<file path="config.mk">
export PLATFORM = asap7
export DESIGN_NAME = snake_frame_packer
export DESIGN_NICKNAME = d
export VERILOG_FILES = /design/src/rtl/snake_frame_packer.sv
export SDC_FILE = /design/constraint.sdc
export NUM_CORES = 2
export LEC_CHECK = 0
export BUFFER_PORTS_ARGS = -buffer_cell BUFx4_ASAP7_75t_R
export CAP_MARGIN = 0
export CORE_ASPECT_RATIO = 1.4
export CORE_UTILIZATION = 60
export CORNER = TC
export DETAILED_ROUTE_END_ITERATION = 7
export GPL_ROUTABILITY_DRIVEN = 0
export PLACE_DENSITY = 0.84
export SETUP_SLACK_MARGIN = 50.0
export SYNTH_ARGS = -nofsm -noshare
export SYNTH_HDL_FRONTEND = slang
export SYNTH_SLANG_ARGS = --single-unit
</file>
<file path="constraint.sdc">
# times in ps, capacitances in fF
create_clock -name iVGA_CLK -period 840 [get_ports iVGA_CLK]
set_clock_uncertainty 5 [all_clocks]
set_input_delay 252 -clock iVGA_CLK [delete_from_list [all_inputs] [get_ports iVGA_CLK]]
set_output_delay 252 -clock iVGA_CLK [all_outputs]
set_load 3 [all_outputs]
</file>
<file path="src/rtl/snake_frame_packer.sv">
// Producer of the 740-bit snake_data bus: shadow register set published atomically at vblank start.
// Optional macro HEARTS_DECAY_EN: active heartsTimer counts down once per frame while stage==2.
module snake_frame_packer (
    input  logic         iVGA_CLK,
    input  logic         iRST_n,
    input  logic         vs_in,
    input  logic         wr_en,
    input  logic [3:0]   wr_addr,
    input  logic [31:0]  wr_data,
    input  logic         commit_req,
    output logic         commit_busy,
    output logic         commit_ack,
    output logic [739:0] snake_data
);

    localparam int unsigned BODY_SLOTS = 10;
    localparam int unsigned SLOT_W     = 11;
    localparam int unsigned BODY_W     = BODY_SLOTS * SLOT_W;
    localparam int unsigned DIR_N      = 100;
    localparam int unsigned DIR_W      = 2 * DIR_N;
    localparam int unsigned WORD_W     = 32;
    localparam logic [10:0] SENTINEL   = 11'h7FF;

    localparam logic [3:0] A_STAGE  = 4'd0;
    localparam logic [3:0] A_H1POS  = 4'd1;
    localparam logic [3:0] A_H2POS  = 4'd2;
    localparam logic [3:0] A_LEN1   = 4'd3;
    localparam logic [3:0] A_LEN2   = 4'd4;
    localparam logic [3:0] A_HEAD1  = 4'd5;
    localparam logic [3:0] A_HEAD2  = 4'd6;
    localparam logic [3:0] A_APPLE  = 4'd7;
    localparam logic [3:0] A_HEARTS = 4'd8;
    localparam logic [3:0] A_BCLR   = 4'd9;
    localparam logic [3:0] A_DIR    = 4'd10;

    localparam logic [0:0] ST_IDLE    = 1'b0;
    localparam logic [0:0] ST_PENDING = 1'b1;

    // Shadow copy, written by the game processor
    logic [WORD_W-1:0] sh_stage, sh_h1pos, sh_h2pos, sh_len1, sh_len2;
    logic [WORD_W-1:0] sh_head1, sh_head2, sh_apple, sh_hearts;
    logic [DIR_W-1:0]  sh_dir;
    logic [SLOT_W-1:0] sh_body [BODY_SLOTS];

    // Active copy, seen by the display
    logic [WORD_W-1:0] act_stage, act_h1pos, act_h2pos, act_len1, act_len2;
    logic [WORD_W-1:0] act_head1, act_head2, act_apple, act_hearts;
    logic [DIR_W-1:0]  act_dir;
    logic [BODY_W-1:0] act_body;

    logic [0:0] state, next_state;
    logic       vs_prev;
    logic       vs_fall_c;
    logic       commit_fire_c;
    logic [3:0] len_sat_c;
    logic [BODY_W-1:0] masked_body_c;
    logic [6:0] dir_idx_c;

    assign vs_fall_c = vs_prev & ~vs_in;
    assign dir_idx_c = wr_data[6:0];

    always_ff @(posedge iVGA_CLK or negedge iRST_n) begin
        if (!iRST_n) begin
            vs_prev <= 1'b1;
        end else begin
            vs_prev <= vs_in;
        end
    end

    // Commit FSM: state register
    always_ff @(posedge iVGA_CLK or negedge iRST_n) begin
        if (!iRST_n) begin
            state <= ST_IDLE;
        end else begin
            state <= next_state;
        end
    end

    // Commit FSM: next state; a request coinciding with vblank start commits immediately
    always_comb begin
        next_state    = state;
        commit_fire_c = 1'b0;
        case (state)
            ST_IDLE: begin
                if (commit_req) begin
                    if (vs_fall_c) begin
                        commit_fire_c = 1'b1;
                    end else begin
                        next_state = ST_PENDING;
                    end
                end
            end
            ST_PENDING: begin
                if (vs_fall_c) begin
                    commit_fire_c = 1'b1;
                    next_state    = ST_IDLE;
                end
            end
            default: next_state = ST_IDLE;
        endcase
    end

    assign commit_busy = (state == ST_PENDING);

    always_ff @(posedge iVGA_CLK or negedge iRST_n) begin
        if (!iRST_n) begin
            commit_ack <= 1'b0;
        end else begin
            commit_ack <= commit_fire_c;
        end
    end

    // Slot k is live only while k < length1-1; length1 saturates so huge values expose all slots
    always_comb begin
        masked_body_c = '0;
        len_sat_c     = (sh_len1 > 32'd11) ? 4'd11 : sh_len1[3:0];
        for (int k = 0; k < BODY_SLOTS; k++) begin
            if (4'(k + 1) < len_sat_c) begin
                masked_body_c[SLOT_W*k +: SLOT_W] = sh_body[k];
            end else begin
                masked_body_c[SLOT_W*k +: SLOT_W] = SENTINEL;
            end
        end
    end

    // Shadow write port
    always_ff @(posedge iVGA_CLK or negedge iRST_n) begin
        if (!iRST_n) begin
            sh_stage  <= '0;
            sh_h1pos  <= '0;
            sh_h2pos  <= '0;
            sh_len1   <= '0;
            sh_len2   <= '0;
            sh_head1  <= '0;
            sh_head2  <= '0;
            sh_apple  <= '0;
            sh_hearts <= '0;
            sh_dir    <= '0;
            for (int k = 0; k < BODY_SLOTS; k++) begin
                sh_body[k] <= SENTINEL;
            end
        end else if (wr_en) begin
            case (wr_addr)
                A_STAGE:  sh_stage <= wr_data;
                A_H1POS: begin
                    sh_h1pos   <= wr_data;
                    sh_body[0] <= sh_h1pos[SLOT_W-1:0];
                    for (int k = 1; k < BODY_SLOTS; k++) begin
                        sh_body[k] <= sh_body[k-1];
                    end
                end
                A_H2POS:  sh_h2pos  <= wr_data;
                A_LEN1:   sh_len1   <= wr_data;
                A_LEN2:   sh_len2   <= wr_data;
                A_HEAD1:  sh_head1  <= wr_data;
                A_HEAD2:  sh_head2  <= wr_data;
                A_APPLE:  sh_apple  <= wr_data;
                A_HEARTS: sh_hearts <= wr_data;
                A_BCLR: begin
                    for (int k = 0; k < BODY_SLOTS; k++) begin
                        sh_body[k] <= SENTINEL;
                    end
                end
                A_DIR: begin
                    for (int i = 0; i < DIR_N; i++) begin
                        if (dir_idx_c == 7'(i)) begin
                            sh_dir[2*i +: 2] <= wr_data[9:8];
                        end
                    end
                end
                default: ;
            endcase
        end
    end

    // Active copy: atomic load on commit (reads pre-write shadow values)
    always_ff @(posedge iVGA_CLK or negedge iRST_n) begin
        if (!iRST_n) begin
            act_stage  <= '0;
            act_h1pos  <= '0;
            act_h2pos  <= '0;
            act_len1   <= '0;
            act_len2   <= '0;
            act_head1  <= '0;
            act_head2  <= '0;
            act_apple  <= '0;
            act_hearts <= '0;
            act_dir    <= '0;
            act_body   <= {BODY_SLOTS{SENTINEL}};
        end else if (commit_fire_c) begin
            act_stage  <= sh_stage;
            act_h1pos  <= sh_h1pos;
            act_h2pos  <= sh_h2pos;
            act_len1   <= sh_len1;
            act_len2   <= sh_len2;
            act_head1  <= sh_head1;
            act_head2  <= sh_head2;
            act_apple  <= sh_apple;
            act_hearts <= sh_hearts;
            act_dir    <= sh_dir;
            act_body   <= masked_body_c;
`ifdef HEARTS_DECAY_EN
        end else if (vs_fall_c && (act_stage == 32'd2) && (act_hearts != '0)) begin
            act_hearts <= act_hearts - 32'd1;
`endif
        end
    end

    assign snake_data = {110'b0, act_body, 32'b0,
                         act_hearts, act_apple, act_head2, act_head1, act_stage,
                         act_len2, act_len1, act_h2pos, act_h1pos, act_dir};

endmodule

</file>
# Word-level counts from Yosys, hierarchy flattened
# Cells that the tools add are included.
# op_classes
magnitude_cmp	11
eq_ne	109
n_mux	18
n_bitwise	3
reduce_logical	113
# ops
op	n
$reduce_and A3 Y1	100
$eq A7 B7 Y1 const B	36
$eq A7 B6 Y1 const B	32
$pmux W110 S2	1
$eq A7 B5 Y1 const B	16
$mux W11	10
$eq A7 B4 Y1 const B	8
$gt A32 B4 Y1 const B	1
$eq A7 B3 Y1 const B	4
$reduce_and A2 Y1	10
$eq A4 B3 Y1 const B	4
$lt A3 B4 Y1 const A	4
$eq A7 B2 Y1 const B	2
$eq A4 B4 Y1 const B	3
$lt A4 B4 Y1 const A	3
$eq A4 B2 Y1 const B	2
$lt A2 B4 Y1 const A	2
$eq A7 B1 Y1 const B	1
$logic_not A7 Y1	1
$eq A4 B1 Y1 const B	1
$logic_not A4 Y1	1
$lt A1 B4 Y1 const A	1
$mux W1	4
$mux W4	1
4 further kinds	6
# word_totals
register_bits	1199
in_bits	41
output_inout_bits	742
elab_cells	387

# Depth between registers and ports, before layout
# depth
word_depth	5
ltp_mapped	8
mapped_depth_nobuf	5

# Least setup slack after synthesis
# Ideal clock, no wire load.
# synth_path
path_kind	input to register
start	in wr_addr[1]
end	reg sh_dir[0]
setup_time_ps	8.3
arrival_time_ps	442.8
t_required_ps	826.7
path_slack_ps	383.9
path_stages	7
path_buffers	3
cell_sequence	BUFx6f -> INVx2 -> OR5x1 -> BUFx3 -> BUFx2 -> OR5x1 -> OA21x2
# synth_via
elab_chain_len	2
# synth_lines
element	line	source
start: declaration	8	input logic [3:0] wr_addr,
$eq A4 B4 Y1	143	case (wr_addr)
$reduce_and A3 Y1 (no line)	-	
end signal: indexed assignment	167	sh_dir[2*i +: 2] <= wr_data[9:8];
end: declaration	42	logic [DIR_W-1:0] sh_dir;
# No other way between the ends.
# A chain may end at the register's enable or synchronous reset.

# Final worst setup path
# layout_path
start	in vs_in
end	reg act_dir[86]
# layout_via
elab_chain_len	5
# layout_lines
element	line	source
start: declaration	6	input logic vs_in,
$not A1 Y1 *	59	assign vs_fall_c = vs_prev & ~vs_in;
$and A1 B1 Y1 *	59	
$mux W1 *	86, 94	
$mux W1	85	if (commit_req) begin
$pmux W1 S2 *	83	case (state)
end signal: assignment	200	act_dir <= sh_dir;
end: declaration	48	logic [DIR_W-1:0] act_dir;
# Mark *: on every way between the ends. The rest lies on a longest branch, timed or not.

==> flow_summary.ini <==
[pwr]
p_comb_share_pct = 27.5
p_per_area_nw_per_um2 = 4670
p_leak_nw = 633
seqPwrFrac_pct = 45.2
vdd_drop_max_mv = 2.75
p_sw_share_pct = 32.2
intPower_mw = 2.89
p_sw_mw = 1.37
p_clk_share_pct = 27.3

[drt]
drt_iter0_drc = 1528
vias_per_cell = 7.47
detail-route-antenna-nets = 0
dr.pass1.iters = 4
finalWirelength_um = 18600
drc = 0
num_vias = 52800
wl_per_cell_um = 2.63

[die]
die_y_um = 44.6
core-area_um2 = 1290
die-area_um2 = 1450
rows = 157
die_w_um = 32.5
io_pins = 783
initial_utilization_pct = 60.5

[timing]
grt_setup_unrepaired = no
max_freq_ghz = 1.69
period_needed_ps = 590
tns_ps = 0
period_share_pct = 70.2
final_hold_viol_count = 0
drv_slew = 24
tightestPinTransition_ps = 332
finalSetupViolCount = 0
relSlewSlack_pct = -3.66

[global_route]
gr-usage-m4_pct = 7.18
gr-usage-m3_pct = 30.0
grt-ovfl-total = 0
grt_usage_pct = 15.0
busiest_layer = M2
grt_pass1_vias = 47100
grt_pass1_wl_um = 27600
grt_max_degree = 200
m2_usage_pct = 34.9

[critical_path]
path_max_fanout = 89
cp.arrival_ps = 671
cp.required_ps = 921
cp_slowest_stage_delay_ps = 80
crit_family = buffers and inverters
cp-start-kind = input pin
path_buf_inv = 4
crit_path_end_kind = register
critical_path_class = input pin to register
crit_chain = BUFx4 > NOR2x1 > OAI21x1 > INVx8 > BUFx24 > BUFx10 > NAND2x1 > OA21x2
crit_slowest_cell = BUFx10

[finish]
layout.cells.non_filler = 7073
antenna_cells = 0
drive_above_1_share_pct = 24.3
final_cell_mix = DFFASRHQNx1 (1199), TIEHIx1 (1199), INVx1 (811)
fill_cells = 6003
layout.nets = 6676
area_delta_synth_final_pct = 16.9

[flow_run]
cap_violations = 0

[clock_tree]
cts_hold_buffers = 0
clk_latency_ps = 114
cts_tree = built
clk_pin_slew_worst_paths_ps = 23
clock-sinks = 1199
cts_setup_buffers = 0
root_buffer = BUFx8
clock_path_buffers = 3
cts_made_buffers = 57
cts_max_level = 2
cts.repair.resized = 0

[synth]
syn_inst = 5064
yosysSeqAreaShare_pct = 58.3
yosysWarnings = 1
syn_avg_cell_area_um2 = 0.154
yosysUniqueCellTypes = 26
synth-seq-cells = 1199
mappedNetlistArea_um2 = 779

[run_status]
status = finished, violations left
violations = slew limit

[place]
dp.cells = 6964
dp_hpwl_um = 12700
port_buffers = 640

[min_path]
hold_path_class = register to register
## kinds of logic (layout without fill, tap and decap cells)
logic type,Yosys count,count (layout),share of synthesized area [%]
buf+inv,1362,1639,9.82
compound gates,1191,1191,16.1
flops,1199,1199,58.3
simple gates,1310,1310,15.8
other cells,2,1341,0.0112
## worst register-to-register path: stages (launching register included)
cell	delay (ps)
DFFASRHQNx1	65
NOR2x1	23
OAI21x1	23
INVx8	28
BUFx24	69
BUFx10	148
NAND2x1	86
OA21x2	28
## Yosys cell counts
library cell / count / area [µm²]
DFFASRHQNx1: 1199 / 455
INVx1: 811 / 35.5
BUFx3: 51 / 4.46
OR4x1: 1 / 0.102
NAND2x1: 545 / 47.7
BUFx6f: 2 / 0.292
OR2x2: 4 / 0.350
OA22x2: 1 / 0.146
AND5x1: 7 / 0.816
TIELOx1: 1 / 0.0437
AO21x1: 310 / 27.1
OR3x1: 19 / 1.66
AND3x1: 8 / 0.700
AND5x2: 1 / 0.292
AND4x1: 112 / 11.4
BUFx2: 493 / 35.9
AND2x2: 99 / 8.66
OR5x1: 208 / 24.3
OA211x2: 2 / 0.233
TIEHIx1: 1 / 0.0437
INVx2: 4 / 0.233
NOR2x1: 306 / 26.8
OA21x2: 690 / 70.4
AOI22x1: 187 / 27.3
OAI21x1: 1 / 0.117
BUFx4f: 1 / 0.117
## power groups by stage
stage               clock, mW  combinational [mW]  sequential (mW)
floorplan                   0               0.770             1.93
global route             1.21                1.22             1.93
CTS                      1.16                1.17             1.92
global placement            0                1.15             1.95
detailed placement          0                1.16             1.96
finish                   1.16                1.17             1.92
## flip-flops by register name, summed over array words and instances (netlist names), 110 cells and up
register  count
act_body    110
act_dir     200
sh_dir      200
sh_body     110
## stage by stage
stage	hold slack, ps	util [%]	cell area [µm²]	power (mW)	worst slack, ps
floorplan	49.6	-	838	2.70	384
global placement	50.8	68.5	883	3.10	227
detailed placement	51.6	68.5	883	3.12	216
CTS	50.9	70.5	909	4.25	341
global route	52.5	70.7	911	4.36	271
finish	50.3	70.7	911	4.26	250
## cell type report
class | instances | area [µm²] | share of cell area, %
timing repair buffer | 720 | 76.7 | 8.42
clock buffer | 88 | 22.9 | 2.52
inverter | 815 | 35.8 | 3.93
tap | 393 | 11.5 | 1.26
multi-input combinational | 2501 | 248 | 27.2
sequential | 1199 | 455 | 49.9
tie | 1341 | 58.7 | 6.44
clock inverter | 16 | 2.76 | 0.303
## layer usage
layer	part of all wire, %	wire length (µm)
M5	2.7	499
M3	49	9070
M7	0	0
M6	0.048	9
M2	29	5400
M4	19	3610
## final timing paths
check                      startpoint  slack [ps]            to  depth (start not counted)
max in group asynchronous      iRST_n         340   sh_body[16]                          4
hold reg to reg            sh_body[1]          50    sh_body[1]                          1
hold / removal             sh_body[1]          50    sh_body[1]                          1
min in group asynchronous      iRST_n         123  sh_head2[16]                          1
setup / recovery                vs_in         250   act_dir[86]                          8
setup reg to reg              vs_prev         339   act_dir[86]                          7
No activity file was read; power rests on OpenSTA's default activity.
